**src/rtl/arm7_wb_arbiter.sv**
```systemverilog
// Write-back arbiter: loads and queued execute results share one register-file write port.
// Optional macro WB_FORWARD_EN adds a combinational lookup of pending writes (fwd_* ports).
module arm7_wb_arbiter #(
  parameter int DEPTH      = 2,
  parameter int STARVE_MAX = 3,
  parameter int DATA_W     = 32
) (
  input  logic              clk,
  input  logic              rst_n,
  input  logic              flush,
  input  logic              ex_valid,
  input  logic [3:0]        ex_addr,
  input  logic [DATA_W-1:0] ex_data,
  output logic              ex_ready,
  input  logic              ld_valid,
  input  logic [3:0]        ld_addr,
  input  logic [DATA_W-1:0] ld_data,
  output logic              ld_ready,
  output logic              reg_write_enable,
  output logic [3:0]        reg_write_addr,
  output logic [DATA_W-1:0] reg_write_data,
  output logic              grant_src,
  output logic              stall_out
`ifdef WB_FORWARD_EN
  ,
  input  logic [3:0]        fwd_addr,
  output logic              fwd_hit,
  output logic [DATA_W-1:0] fwd_data
`endif
);

  localparam int PTR_W = (DEPTH > 1) ? $clog2(DEPTH) : 1;
  localparam int CNT_W = $clog2(DEPTH + 1);
  localparam int ST_W  = $clog2(STARVE_MAX + 1);

  logic [PTR_W-1:0]  head_reg, tail_reg;
  logic [CNT_W-1:0]  count_reg;
  logic [ST_W-1:0]   starve_reg;
  logic [3:0]        addr_mem [DEPTH];
  logic [DATA_W-1:0] data_mem [DEPTH];

  logic q_nonempty, force_ex, ld_grant, ex_grant, push;

  function automatic logic [PTR_W-1:0] next_ptr(input logic [PTR_W-1:0] p);
    return (p == PTR_W'(DEPTH - 1)) ? '0 : p + 1'b1;
  endfunction

  // Loads win unless execute has been starved for STARVE_MAX grants.
  always_comb begin
    q_nonempty = (count_reg != '0);
    force_ex   = (starve_reg == ST_W'(STARVE_MAX)) && q_nonempty;
    ld_grant   = ld_valid && !force_ex;
    ex_grant   = !ld_grant && q_nonempty && !flush;
    ex_ready   = (count_reg < CNT_W'(DEPTH));
    push       = ex_valid && ex_ready && !flush;
    ld_ready   = !force_ex;
    stall_out  = !ex_ready;
  end

  always_ff @(posedge clk) begin
    if (push) begin
      addr_mem[tail_reg] <= ex_addr;
      data_mem[tail_reg] <= ex_data;
    end
  end

  always_ff @(posedge clk or negedge rst_n) begin
    if (!rst_n) begin
      head_reg         <= '0;
      tail_reg         <= '0;
      count_reg        <= '0;
      starve_reg       <= '0;
      reg_write_enable <= 1'b0;
      reg_write_addr   <= '0;
      reg_write_data   <= '0;
      grant_src        <= 1'b0;
    end else begin
      if (flush) begin
        head_reg   <= '0;
        tail_reg   <= '0;
        count_reg  <= '0;
        starve_reg <= '0;
      end else begin
        if (push)     tail_reg <= next_ptr(tail_reg);
        if (ex_grant) head_reg <= next_ptr(head_reg);
        if (push && !ex_grant)      count_reg <= count_reg + CNT_W'(1);
        else if (!push && ex_grant) count_reg <= count_reg - CNT_W'(1);
        if (ex_grant || !q_nonempty)
          starve_reg <= '0;
        else if (ld_grant && starve_reg != ST_W'(STARVE_MAX))
          starve_reg <= starve_reg + ST_W'(1);
      end
      // A load granted during flush still reaches the register file.
      if (ld_grant) begin
        reg_write_enable <= 1'b1;
        reg_write_addr   <= ld_addr;
        reg_write_data   <= ld_data;
        grant_src        <= 1'b1;
      end else if (ex_grant) begin
        reg_write_enable <= 1'b1;
        reg_write_addr   <= addr_mem[head_reg];
        reg_write_data   <= data_mem[head_reg];
        grant_src        <= 1'b0;
      end else begin
        reg_write_enable <= 1'b0;
      end
    end
  end

`ifdef WB_FORWARD_EN
  logic [DEPTH-1:0]  age_hit;
  logic [DATA_W-1:0] age_data [DEPTH];

  // Entry gi is the gi-th oldest queued write (0 = head).
  for (genvar gi = 0; gi < DEPTH; gi++) begin : g_age
    logic [PTR_W:0] sum;
    logic [PTR_W:0] slot;
    assign sum  = {1'b0, head_reg} + (PTR_W + 1)'(gi);
    assign slot = (sum >= (PTR_W + 1)'(DEPTH)) ? sum - (PTR_W + 1)'(DEPTH) : sum;
    assign age_hit[gi]  = (CNT_W'(gi) < count_reg) && (addr_mem[slot[PTR_W-1:0]] == fwd_addr);
    assign age_data[gi] = data_mem[slot[PTR_W-1:0]];
  end

  always_comb begin
    fwd_hit  = 1'b0;
    fwd_data = '0;
    if (reg_write_enable && reg_write_addr == fwd_addr) begin
      fwd_hit  = 1'b1;
      fwd_data = reg_write_data;
    end
    for (int i = 0; i < DEPTH; i++) begin
      if (age_hit[i]) begin
        fwd_hit  = 1'b1;
        fwd_data = age_data[i];
      end
    end
  end
`endif

endmodule

```
**config.mk**
```make
export PLATFORM = ihp-sg13g2
export DESIGN_NAME = arm7_wb_arbiter
export DESIGN_NICKNAME = d
export VERILOG_FILES = /design/src/rtl/arm7_wb_arbiter.sv
export SDC_FILE = /design/constraint.sdc
export NUM_CORES = 1
export LEC_CHECK = 0
export ABC_AREA = 1
export ABC_CLOCK_PERIOD_IN_PS = 800
export BUFFER_PORTS_ARGS = -buffer_cell sg13g2_buf_4
export CAP_MARGIN = 20
export CORE_ASPECT_RATIO = 0.9
export CORE_MARGIN = 25
export CORE_UTILIZATION = 45
export DETAILED_ROUTE_END_ITERATION = 8
export PLACE_DENSITY_LB_ADDON = 0.2
export SETUP_SLACK_MARGIN = 0.15
export SLEW_MARGIN = 10
export SYNTH_ARGS = -nofsm -noshare
export SYNTH_HDL_FRONTEND = slang
export SYNTH_SLANG_ARGS = --single-unit
```
**constraint.sdc**
```tcl
create_clock -name clk -period 0.8 [get_ports clk]
set_input_delay 0.16 -clock clk [delete_from_list [all_inputs] [get_ports clk]]
set_output_delay 0.16 -clock clk [all_outputs]
set_load 0.1 [all_outputs]
```
=== Word-level counts from Yosys, hierarchy flattened ===
Memory sizes are Yosys's and may differ from the RTL's.
Cells that the tools add are included.

* Bits in registers: 44
* RAM bits: 72
* Input port bits: 77
* Output and inout port bits: 41
* Logic and storage cells: 63
* Memories: 2

* Add/subtract/negate cells: 5
* Magnitude comparators: 1
* Equal/unequal tests: 2
* Muxes and demuxes: 22
* Reductions and logical operators: 23

{| class="wikitable"
|+ Memories
! memory !! depth !! width !! read ports !! clocked after Yosys merged registers in !! write ports !! RTL line !! source
|-
| data_mem || 2 || 32 || 1 || 0 || 1 || 40 || <nowiki>logic [DATA_W-1:0] data_mem [DEPTH];</nowiki>
|-
| addr_mem || 2 || 4 || 1 || 0 || 1 || 39 || <nowiki>logic [3:0] addr_mem [DEPTH];</nowiki>
|}

{| class="wikitable"
|+ Operators with widths
! operator !! number
|-
| $mux 32 || 2
|-
| $mux 1 || 12
|-
| $mux 2 || 6
|-
| $logic_and 1x1->1 || 9
|-
| $mux 4 || 2
|-
| $reduce_bool 2->1 || 4
|-
| $logic_not 1->1 || 7
|-
| $reduce_bool 3->1 || 2
|-
| $add 2x1->2 const B || 2
|-
| $add 1x1->1 const B || 2
|-
| $eq 2x2->1 const B || 1
|-
| $lt 2x2->1 const B || 1
|-
| $ne 2x2->1 const B || 1
|-
| $sub 2x1->2 const B || 1
|-
| $logic_or 1x1->1 || 1
|}

=== Longest topological paths before layout ===
Gate-level depths: netlist of the first run.

* Depth in word-level cells: 11
* Mapped depth: 11
* Depth with buffers taken out: 11

=== Worst setup path before layout of the first run ===
Ideal clock, no wire load.

* Path type: register to register
* From: register count_reg[1]
* To: register reg_write_data[21]
* Setup time: 126 ps
* Arrival: 1617 ps
* Required time: 674 ps
* Slack: -944 ps
* Stages on the path, launching flop included: 10
* Path buffers: 2
* Period minus slack after synthesis: 1744 ps
* Cell sequence: dfrbpq_1 -> inv_4 -> nand2_1 -> nand2_2 -> nand2_1 -> inv_1 -> buf_8 -> buf_8 -> a22oi_1 -> o21ai_1

* Longest elaborated chain between the ends: 8
* Elaborated cells on any way between the ends: 9

{| class="wikitable"
|+ Ends and longest elaborated chain
! item !! RTL line !! source
|-
| from (decl) || 37 || <nowiki>logic [CNT_W-1:0] count_reg;</nowiki>
|-
| from (signal assigned) || 86 || <nowiki>if (push && !ex_grant) count_reg <= count_reg + CNT_W'(1);</nowiki>
|-
| from (signal assigned) || 87 || <nowiki>else if (!push && ex_grant) count_reg <= count_reg - CNT_W'(1);</nowiki>
|-
| $reduce_bool 2->1 * || 50 || <nowiki>q_nonempty = (count_reg != '0);</nowiki>
|-
| $logic_and 1x1->1 * || 51 || <nowiki>force_ex = (starve_reg == ST_W'(STARVE_MAX)) && q_nonempty;</nowiki>
|-
| $logic_not 1->1 * || - ||
|-
| net ld_ready || 18 || <nowiki>output logic ld_ready,</nowiki>
|-
| $logic_and 1x1->1 * || 52 || <nowiki>ld_grant = ld_valid && !force_ex;</nowiki>
|-
| $logic_not 1->1 || 53 || <nowiki>ex_grant = !ld_grant && q_nonempty && !flush;</nowiki>
|-
| $logic_and 1x1->1 (2 in series) || 53 ||
|-
| $reduce_bool 2->1 (no source line) || - ||
|-
| to (signal assigned) || 97 || <nowiki>reg_write_data <= ld_data;</nowiki>
|-
| to (signal assigned) || 102 || <nowiki>reg_write_data <= data_mem[head_reg];</nowiki>
|-
| to (decl) || 21 || <nowiki>output logic [DATA_W-1:0] reg_write_data,</nowiki>
|}

Mark *: on every way through the listed nets, which the timed path passes. The rest lies on a longest branch.
A chain may end at the register's enable or synchronous reset.

=== Final worst setup path of the first run ===
* From: register starve_reg[0]
* To: register count_reg[1]

* Longest elaborated chain between the ends: 11
* Elaborated cells on any way between the ends: 13

{| class="wikitable"
|+ Ends and longest elaborated chain
! item !! RTL line !! source
|-
| from (decl) || 38 || <nowiki>logic [ST_W-1:0] starve_reg;</nowiki>
|-
| from (signal assigned) || 91 || <nowiki>starve_reg <= starve_reg + ST_W'(1);</nowiki>
|-
| $eq 2x2->1 * || 51 ||
|-
| $logic_and 1x1->1 * || 51 ||
|-
| $logic_not 1->1 * || 52 ||
|-
| $logic_and 1x1->1 * || 52 ||
|-
| $logic_not 1->1 * || 53 ||
|-
| $logic_and 1x1->1 * (2 in series) || 53 ||
|-
| $logic_not 1->1 || 86 ||
|-
| $logic_and 1x1->1 || 86 ||
|-
| $mux 2 || 86 ||
|-
| $mux 2 || 78 || <nowiki>if (flush) begin</nowiki>
|}

Every way passes the cells marked *; elsewhere a longest branch is shown, timed or not.

==> results.yml, run 1 <==
global_route:
  overflow: 0
  antenna_found_initial: 0
  grt_usage: 0.0935
  grt_max_degree: 17
  grt_pass1_wl_mm: 38.8
  grt_pass1_vias: 5201
cts:
  cts_buffers: 49
  cts_max_path_buffers: 3
  cts_max_level: 5
  clkSinkCount: 116
  cts-root-buf: "buf_8"
  cts_tree: "done"
  clk_pin_slew_ns: 0.02
  worstSkewPairLatency_ns: 0.37
logic_synthesis:
  ys_ff_latch: 116
  avgSynthCellArea_um2: 17.7
  ys_types: 22
  ys_seq_area_frac: 0.620
  syn_area_um2: 9160
  synthCells: 517
  ys_warn_count: 1
floorplanning:
  die_area_um2: 37200
  ios: 118
  die_w_um: 200
  tap_cells: 0
  chipHeight_um: 185
  fp.coreArea_um2: 19800
  initial_core_util: 0.462
  num_rows: 35
sta:
  maxSlewHeadroom: 0.890
  fin_crit_sh: 1.44
  fin_setup_tns_ns: -28.63
  post-route-min-period_ns: 1.15
  slew_viol_final: 0
  rsz0062_at_grt: "yes"
  finalClockSkew_ns: 0.0120
  finalSetupViolCount: 157
  hold_viol_final: 0
  tightest_slew_ns: 0.276
  max_freq_mhz: 870
  drv_fanout: 1
  holdWs_ns: 0.0220
  fin_ws_ns: -0.350
cells_and_area:
  regMostFlops: "data_mem"
  area_delta_synth_final_pct: 88.2
  fillers: 503
  fin_cells: 930
  drive_gt1_frac: 0.359
  final_util: 0.870
  diodes: 0
  largest_register_ffs: 64
  largest_registers: "data_mem x64, reg_write_data x32, addr_mem x8"
  fin_nets: 997
critical_path:
  cp-end-kind: "flop"
  critPathRequiredTime_ns: 1.05
  startpoint_type: "flop"
  cp.arrival_ns: 1.40
  reg2reg_to: "count_reg[1]"
  r2r_cells: 11
  path_common_cell: "nand2_2"
  cp_max_fo: 6
  cp_slowest_cell: "dfrbpq_1"
  crit_type: "reg -> reg"
  path_cells: "nand2_1 -> inv_1 -> nand2_2 -> nand2_2 -> nand2_2 -> buf_1 -> nand2_1 -> nand3_1 -> nand2_2 -> nand2_2 -> nand2_2"
  max_stage_delay_ns: 0.19
  ff2ff_setup_slack_ns: -0.35
  reg2reg_from: "starve_reg[0]"
placement:
  io_buffers: 117
  hpwl_mm: 16.1
  dpl.cell_count: 760
  post-place-ws_ns: -0.199
  gp_congestion: 0.548
route:
  first_pass_iters: 4
  ant_nets: 0
  wirelength_mm: 27.3
  vias: 5146
  drt-wirelength-per-cell_um: 29.3
  dr.first_iter.drc_count: 310
  via_per_inst: 5.53
  drc: 0
hold_path:
  min_path_type: "in -> reg"
  whs_path_depth: 3
  hold_path.startpoint: "ex_data[8]"
  min_to: "data_mem[1][8]"
power:
  p_leak_nw: 415
  cellPowerDensity_nw_per_um2: 1700
  peakVddDrop_v: 0.0166
run_status:
  violations: "fanout limit, setup timing"
  status: "finished, violations left"
flow_run:
  cap_violations: 0
## synthesized netlist by cell type (all sizes together)
| master | n | share of area |
|---|---|---|
| a21o | 1 | 0.0014 |
| inv | 53 | 0.033 |
| nand2b | 5 | 0.0050 |
| a21oi | 25 | 0.025 |
| nand2 | 92 | 0.074 |
| tiehi | 1 | 0.00079 |
| nor2b | 24 | 0.024 |
| a22oi | 36 | 0.043 |
| mux2 | 8 | 0.016 |
| o21ai | 115 | 0.11 |
| dfrbpq | 116 | 0.62 |
| buf | 33 | 0.037 |
| nand3 | 2 | 0.0020 |
| nor2 | 6 | 0.0051 |
## per-stage QoR
step	instance area (µm²)	total power (W)
4_1_cts	16500	0.0283
3_3_place_gp	12000	0.0175
5_1_grt	17200	0.0304
6_report	17200	0.0294
2_1_floorplan	9720	0.0156
3_5_place_dp	12000	0.0177
## cell usage in the layout (no fill, tap or decap)
master and count:
a21o_1 1, a21oi_1 24, a21oi_2 1, a22oi_1 36, buf_1 70, buf_16 69
buf_2 16, buf_4 83, buf_8 81, dfrbpq_1 75, dfrbpq_2 41, dlygate4sd3_1 44
inv_1 60, inv_2 1, inv_4 2, inv_8 2, mux2_1 8, nand2_1 59
nand2_2 33, nand2b_1 5, nand3_1 2, nor2_1 1, nor2_2 5, nor2b_1 24
o21ai_1 115, tiehi 72
## routing by layer
layer | global-route usage | vias to the layer above | wire length [µm]
Metal1 | - | 2571 | -
Metal3 | 0.130 | 134 | 10300
Metal4 | 0.00133 | 2 | 943
Metal2 | 0.257 | 2439 | 16000
Metal5 | 0 | - | 23
## worst max-delay path, delay by kind of cell (launching register included)
kind / cells / cell delay [ns]
and+or+nand+nor: 9 / 0.70
DFF: 1 / 0.19
buffers and inverters: 2 / 0.15
## report_power, final
group,total [W],switching (W),internal (W)
clock,0.00835,0.00239,0.00596
combinational,0.00890,0.00440,0.00450
sequential,0.0121,0.00109,0.0110
## worst max path at each step
stage	from	endpoint	slack (ns)
2_1_floorplan	count_reg[1]	count_reg[1]	-0.60
3_3_place_gp	starve_reg[1]	reg_write_data[5]	-0.14
3_5_place_dp	count_reg[1]	reg_write_data[16]	-0.20
4_1_cts	starve_reg[0]	ld_ready	-0.26
5_1_grt	count_reg[1]	count_reg[1]	-0.42
6_report	starve_reg[0]	count_reg[1]	-0.35
## cell families (layout without fill, tap and decap cells)
group	Yosys count	count (layout)	synth area share
AO/OA/AOI/OAI	177	177	0.183
AND/OR/NAND/NOR	129	129	0.110
flip-flops	116	116	0.620
buffers and inverters	86	428	0.0699
multiplexers	8	8	0.0158
other	1	72	0.000792
## final cells by class
cell class              instances  area [µm²]  share of cell area
clock inverters                12        65.3             0.00379
clock buffers                  49        1500              0.0872
flip-flops and latches        116        5760               0.334
multi-input cells             314        2960               0.171
inverters                      53         327              0.0189
tie cells                      72         523              0.0303
repair buffers                314        6110               0.354
## timing repair
| action | CTS | global route |
|---|---|---|
| gates resized for setup | 201 | 52 |
| hold buffers | 39 | 5 |
| setup endpoints to repair | 157 | 157 |
| endpoints found under the hold margin | 61 | 6 |
| pin swaps | 30 | 35 |
| setup buffers | 43 | 22 |
No activity file was read; power rests on OpenSTA's default activity.
==> run 2, diff against run 1 <==
--- a/config.mk
+++ b/config.mk
@@ -9,12 +9,13 @@
 export ABC_CLOCK_PERIOD_IN_PS = 800
 export BUFFER_PORTS_ARGS = -buffer_cell sg13g2_buf_4
 export CAP_MARGIN = 20
+export CELL_PAD_IN_SITES_DETAIL_PLACEMENT = 1
+export CELL_PAD_IN_SITES_GLOBAL_PLACEMENT = 2
 export CORE_ASPECT_RATIO = 0.9
 export CORE_MARGIN = 25
-export CORE_UTILIZATION = 45
+export CORE_UTILIZATION = 33
 export DETAILED_ROUTE_END_ITERATION = 8
 export PLACE_DENSITY_LB_ADDON = 0.2
-export SETUP_SLACK_MARGIN = 0.15
 export SLEW_MARGIN = 10
 export SYNTH_ARGS = -nofsm -noshare
 export SYNTH_HDL_FRONTEND = slang
==> run 2 against run 1 <==
Net effect:
- sequential power about the same
- worst setup slack better by 0.067 ns
- first-iteration DRC count shrank 43%
- non-clock buffer count fell by 15
- power down 1.3%
- combinational power down 3.1%
- the run still ends with fanout limit, setup timing unresolved
- register-to-register slack gained 0.07 ns
==> results.yml, run 2 (synthesis results as in run 1) <==
sta:
  fin_setup_tns_ns: -25.88
  rsz0062_at_grt: "yes"
  finalSetupViolCount: 157
  finalClockSkew_ns: 0.00493
  fin_crit_sh: 1.35
  max_freq_mhz: 923
  tightest_slew_ns: 0.204
  hold_viol_final: 0
  drv_fanout: 1
  slew_viol_final: 0
  post-route-min-period_ns: 1.08
  fin_ws_ns: -0.283
  maxSlewHeadroom: 0.919
critical_path:
  max_stage_delay_ns: 0.20
  crit_type: "reg -> out"
  path_cells: "nand2_2 -> inv_2 -> nand2_2 -> buf_8 -> buf_16"
  cp_max_fo: 2
  crit_family: "buffers and inverters"
  path_common_cell: "nand2_2"
  critPathRequiredTime_ns: 0.64
  reg2reg_from: "starve_reg[1]"
  cp.buffers_inverters: 3
  cp-end-kind: "primary output"
  startpoint_type: "flop"
  startpoint: "starve_reg[1]"
  cp.arrival_ns: 0.92
  cp_slowest_cell: "dfrbpq_2"
cells_and_area:
  fin_nets: 982
  largest_registers: "data_mem x64, reg_write_data x32, addr_mem x8"
  regMostFlops: "data_mem"
  fin_cells: 915
  drive_gt1_frac: 0.361
  area_delta_synth_final_pct: 87.3
  diodes: 0
  mostFrequentLayoutCells: "o21ai_1, buf_8, buf_4"
  largest_register_ffs: 64
  final_common_cell: "o21ai_1"
  final_area_um2: 17200
route:
  ant_nets: 0
  vias: 4661
  drc: 0
  wirelength_mm: 25.3
  via_per_inst: 5.09
  drt-wirelength-per-cell_um: 27.6
  dr.first_iter.drc_count: 177
  first_pass_iters: 4
floorplanning:
  die_w_um: 226
  chipHeight_um: 208
  die_area_um2: 47000
  tap_cells: 0
  fp.coreArea_um2: 27200
  initial_core_util: 0.337
  ios: 118
  num_rows: 41
placement:
  dpl.cell_count: 762
  gp_congestion: 0.540
  hpwl_mm: 17.4
  post-place-ws_ns: -0.249
  post_dp_cell_area_um2: 12300
  io_buffers: 117
cts:
  cts-root-buf: "buf_8"
  cts_max_path_buffers: 3
  cts_max_level: 5
  cts_buffers: 49
  worstSkewPairLatency_ns: 0.37
  cts_tree: "done"
  clkSinkCount: 116
  clk_pin_slew_ns: 0.02
power:
  cellPowerDensity_nw_per_um2: 1690
  p_leak_nw: 755
  peakVddDrop_v: 0.0312
global_route:
  grt_pass1_vias: 5274
  antenna_found_initial: 0
  overflow: 0
  grt_pass1_wl_mm: 37.7
  grt_usage: 0.0709
  grt_max_degree: 17
hold_path:
  hold_path.startpoint: "ex_data[7]"
  min_path_type: "in -> reg"
run_status:
  violations: "fanout limit, setup timing"
  status: "finished, violations left"
flow_run:
  cap_violations: 0
## run 2: changes by cell type in the layout (fill, tap and decap cells not counted), moves of 3 or more
| cell | previous run | this run |
|---|---|---|
| dlygate4sd3_1 | 44 | 49 |
| nor2_2 | 5 | 2 |
| nor2_1 | 1 | 4 |
| buf_1 | 70 | 53 |
| buf_2 | 16 | 12 |
| buf_8 | 81 | 87 |
| buf_4 | 83 | 80 |
## run 2: power breakdown
group / internal [W] / total, W / switching (W)
sequential: 0.0110 / 0.0121 / 0.00101
clock: 0.00596 / 0.00834 / 0.00238
combinational: 0.00452 / 0.00862 / 0.00411
total: 0.0215 / 0.0290 / 0.00749
## run 2: worst paths after layout
check | to | slack, ns | cells past startpoint
min in group asynchronous | reg_write_data[25] | 0.05 | 1
max | ld_ready | -0.28 | 5
max reg2reg | reg_write_addr[3] | -0.28 | 10
min | data_mem[1][7] | 0.002 | 3
min reg2reg | data_mem[0][3] | 0.28 | 2
max in group asynchronous | reg_write_data[10] | 0.47 | 2
## run 2: metrics by stage
step,util,power (W),hold slack (ns)
2_1_floorplan,-,0.0156,0.243
6_report,0.632,0.0290,0.00206
3_5_place_dp,0.454,0.0180,0.278
5_1_grt,0.632,0.0302,-0.00478
4_1_cts,0.613,0.0285,0.000200
3_3_place_gp,0.454,0.0178,0.276
## run 2: per-layer routing
layer,vias up,GRT usage,routed length (µm)
Metal1,2550,-,-
Metal2,2090,0.182,14800
Metal3,21,0.110,10400
Metal4,0,0,117
Metal5,-,0,0
## run 2: layout make-up
| cell class | instances | area (µm²) |
|---|---|---|
| clock buffer | 49 | 1500 |
| fill | 1563 | 9990 |
| clock inverter | 12 | 65.3 |
| timing repair buffer | 299 | 6040 |
| sequential | 116 | 5760 |
| tie | 72 | 523 |
| multi-input combinational | 314 | 2950 |
| inverter | 53 | 325 |
## run 2: worst reg2reg max path, stage delays in order, from the launching register on
cell and delay, ns:
dfrbpq_2 0.20, nand2_2 0.06, inv_2 0.03, nand2_2 0.08, nand2_2 0.08, nand2_2 0.11, buf_2 0.11, inv_2 0.04
buf_8 0.09, a22oi_1 0.09, o21ai_1 0.06
## run 2: what timing repair did
action | CTS | global route
gates resized for setup | 192 | 45
setup buffers | 30 | 18
pin swaps | 20 | 23
gates cloned | 0 | 0
endpoints found under the setup margin | 155 | 157
hold buffers | 49 | 0
hold endpoints to repair | 76 | 0
==> run 3, diff against run 2 <==
--- a/config.mk
+++ b/config.mk
@@ -7,14 +7,15 @@
 export LEC_CHECK = 0
 export ABC_AREA = 1
 export ABC_CLOCK_PERIOD_IN_PS = 800
-export BUFFER_PORTS_ARGS = -buffer_cell sg13g2_buf_4
 export CAP_MARGIN = 20
 export CELL_PAD_IN_SITES_DETAIL_PLACEMENT = 1
 export CELL_PAD_IN_SITES_GLOBAL_PLACEMENT = 2
 export CORE_ASPECT_RATIO = 0.9
 export CORE_MARGIN = 25
-export CORE_UTILIZATION = 33
+export CORE_UTILIZATION = 30
+export CTS_CLUSTER_DIAMETER = 60
 export DETAILED_ROUTE_END_ITERATION = 8
+export DONT_BUFFER_PORTS = 1
 export PLACE_DENSITY_LB_ADDON = 0.2
 export SLEW_MARGIN = 10
 export SYNTH_ARGS = -nofsm -noshare
==> run 3 against run 2 <==
Net effect:
- the run ends with hold timing, fanout limit, setup timing unresolved
- first-iteration DRC count shrank 1.7%
- power down 1.7%
- cell count decreased by 5.9%
- worst hold slack worse by 0.10 ns
- sequential share of layout area is 1.7 points higher
- design area decreased by 4.9%
- critical path type is now reg -> reg
==> results.yml, run 3 (synthesis results as in run 1) <==
run_status:
  status: "finished, violations left"
  violations: "hold timing, fanout limit, setup timing"
cells_and_area:
  mostFrequentLayoutCells: "o21ai_1, buf_8, dfrbpq_1"
  largest_registers: "data_mem x64, reg_write_data x32, addr_mem x8"
  final_area_um2: 16300
  fin_cells: 861
  regMostFlops: "data_mem"
  fin_nets: 927
  diodes: 0
  drive_gt1_frac: 0.282
  largest_register_ffs: 64
  area_delta_synth_final_pct: 78.1
  final_common_cell: "o21ai_1"
critical_path:
  cp_max_fo: 4
  r2r_cells: 10
  path_common_cell: "nand2_2"
  cp_slowest_cell: "dfrbpq_2"
  critPathRequiredTime_ns: 1.02
  startpoint_type: "flop"
  cp-end-kind: "flop"
  crit_family: "simple AND/OR/NAND/NOR gates"
  cp.buffers_inverters: 4
  path_cells: "inv_8 -> nand2_2 -> nand2_2 -> nand2_2 -> inv_4 -> nor2_2 -> buf_8 -> buf_16 -> a22oi_1 -> o21ai_1"
  max_stage_delay_ns: 0.22
  cp_num_cells: 10
  crit_type: "reg -> reg"
  cp.arrival_ns: 1.32
placement:
  io_buffers: 0
  dpl.cell_count: 681
  post_dp_cell_area_um2: 10900
  hpwl_mm: 17.0
  post-place-ws_ns: -0.270
  gp_congestion: 0.532
hold_path:
  min_path_type: "in -> async"
cts:
  cts_tree: "done"
  clkSinkCount: 116
  cts_buffers: 49
  cts_max_path_buffers: 3
  worstSkewPairLatency_ns: 0.37
  clk_pin_slew_ns: 0.03
  cts_max_level: 5
  cts-root-buf: "buf_8"
global_route:
  grt_max_degree: 45
  grt_pass1_vias: 5145
  grt_usage: 0.0659
  antenna_found_initial: 0
  overflow: 0
  grt_pass1_wl_mm: 37.2
floorplanning:
  die_area_um2: 50500
  fp.coreArea_um2: 29800
  num_rows: 43
  tap_cells: 0
  chipHeight_um: 216
  ios: 118
  die_w_um: 234
  initial_core_util: 0.307
sta:
  drv_fanout: 1
  maxSlewHeadroom: 0.931
  holdWs_ns: -0.102
  hold_viol_final: 44
  max_freq_mhz: 909
  rsz0062_at_grt: "yes"
  finalClockSkew_ns: 0.00907
  post-route-min-period_ns: 1.10
  finalSetupViolCount: 157
  fin_crit_sh: 1.38
  slew_viol_final: 0
  tightest_slew_ns: 0.174
  fin_ws_ns: -0.300
route:
  first_pass_iters: 4
  ant_nets: 0
  wl_metal4_um: 16
  vias: 4535
  wirelength_mm: 24.8
  drc: 0
  drt-wirelength-per-cell_um: 28.8
  wl_metal2_mm: 14.3
  dr.first_iter.drc_count: 174
  wl_metal3_mm: 10.5
  via_per_inst: 5.27
power:
  p_total_w: 0.0285
  peakVddDrop_v: 0.0420
  p_leak_nw: 965
  cellPowerDensity_nw_per_um2: 1750
flow_run:
  cap_violations: 0
==> run 3: cell types whose count changed in the layout (fill, tap and decap cells not counted), moves of 2 or more <==
cell	previous run	this run
buf_4	80	10
dlygate4sd3_1	49	73
nand2_1	58	72
nand2_2	34	20
buf_1	53	47
buf_16	67	63
inv_2	3	0
buf_8	87	89
inv_4	1	3
==> run 3: worst paths after layout <==
path / startpoint / to / slack [ns]
max: count_reg[1] / reg_write_data[26] / -0.30
max reg2reg: count_reg[1] / reg_write_data[26] / -0.30
min reg2reg: data_mem[0][5] / data_mem[0][5] / 0.28
min in group clk: ld_valid / starve_reg[1] / 0.06
max in group asynchronous: rst_n / reg_write_data[17] / 0.86
min: rst_n / reg_write_enable / -0.10
==> run 3: final cells by class <==
| cell class | count | area (µm²) |
|---|---|---|
| timing repair buffer | 244 | 5230 |
| inverter | 53 | 330 |
| sequential | 116 | 5760 |
| tie | 72 | 523 |
| clock inverter | 12 | 65.3 |
| multi-input combinational | 314 | 2900 |
| fill | 1791 | 13500 |
| clock buffer | 50 | 1510 |
==> run 3: timing repair <==
item                                   CTS  global route
gates resized for setup                218            38
hold buffers                            72             1
setup endpoints to repair              157           157
setup buffers                           31            19
endpoints found under the hold margin  156            45
pin swaps                               20            23
==> run 3: per-stage QoR <==
stage / util / setup TNS, ns
6_report: 0.548 / -27.20
5_1_grt: 0.548 / -38.60
4_1_cts: 0.528 / -28.98
3_5_place_dp: 0.366 / -21.88
3_3_place_gp: 0.366 / -19.30
2_1_floorplan: - / -45.72
==> run 3: metal layers <==
layer | vias to the layer above | global-route usage | part of all wire
Metal2 | 2088 | 0.167 | 0.58
Metal4 | 0 | 0 | 0.00064
Metal5 | - | 0 | 0
Metal1 | 2441 | - | -
Metal3 | 6 | 0.104 | 0.42
==> run 3: power breakdown <==
group | internal [W] | total, W | switching (W)
Sequential | 0.0110 | 0.0120 | 0.000946
Combinational | 0.00420 | 0.00819 | 0.00399
Clock | 0.00597 | 0.00835 | 0.00237
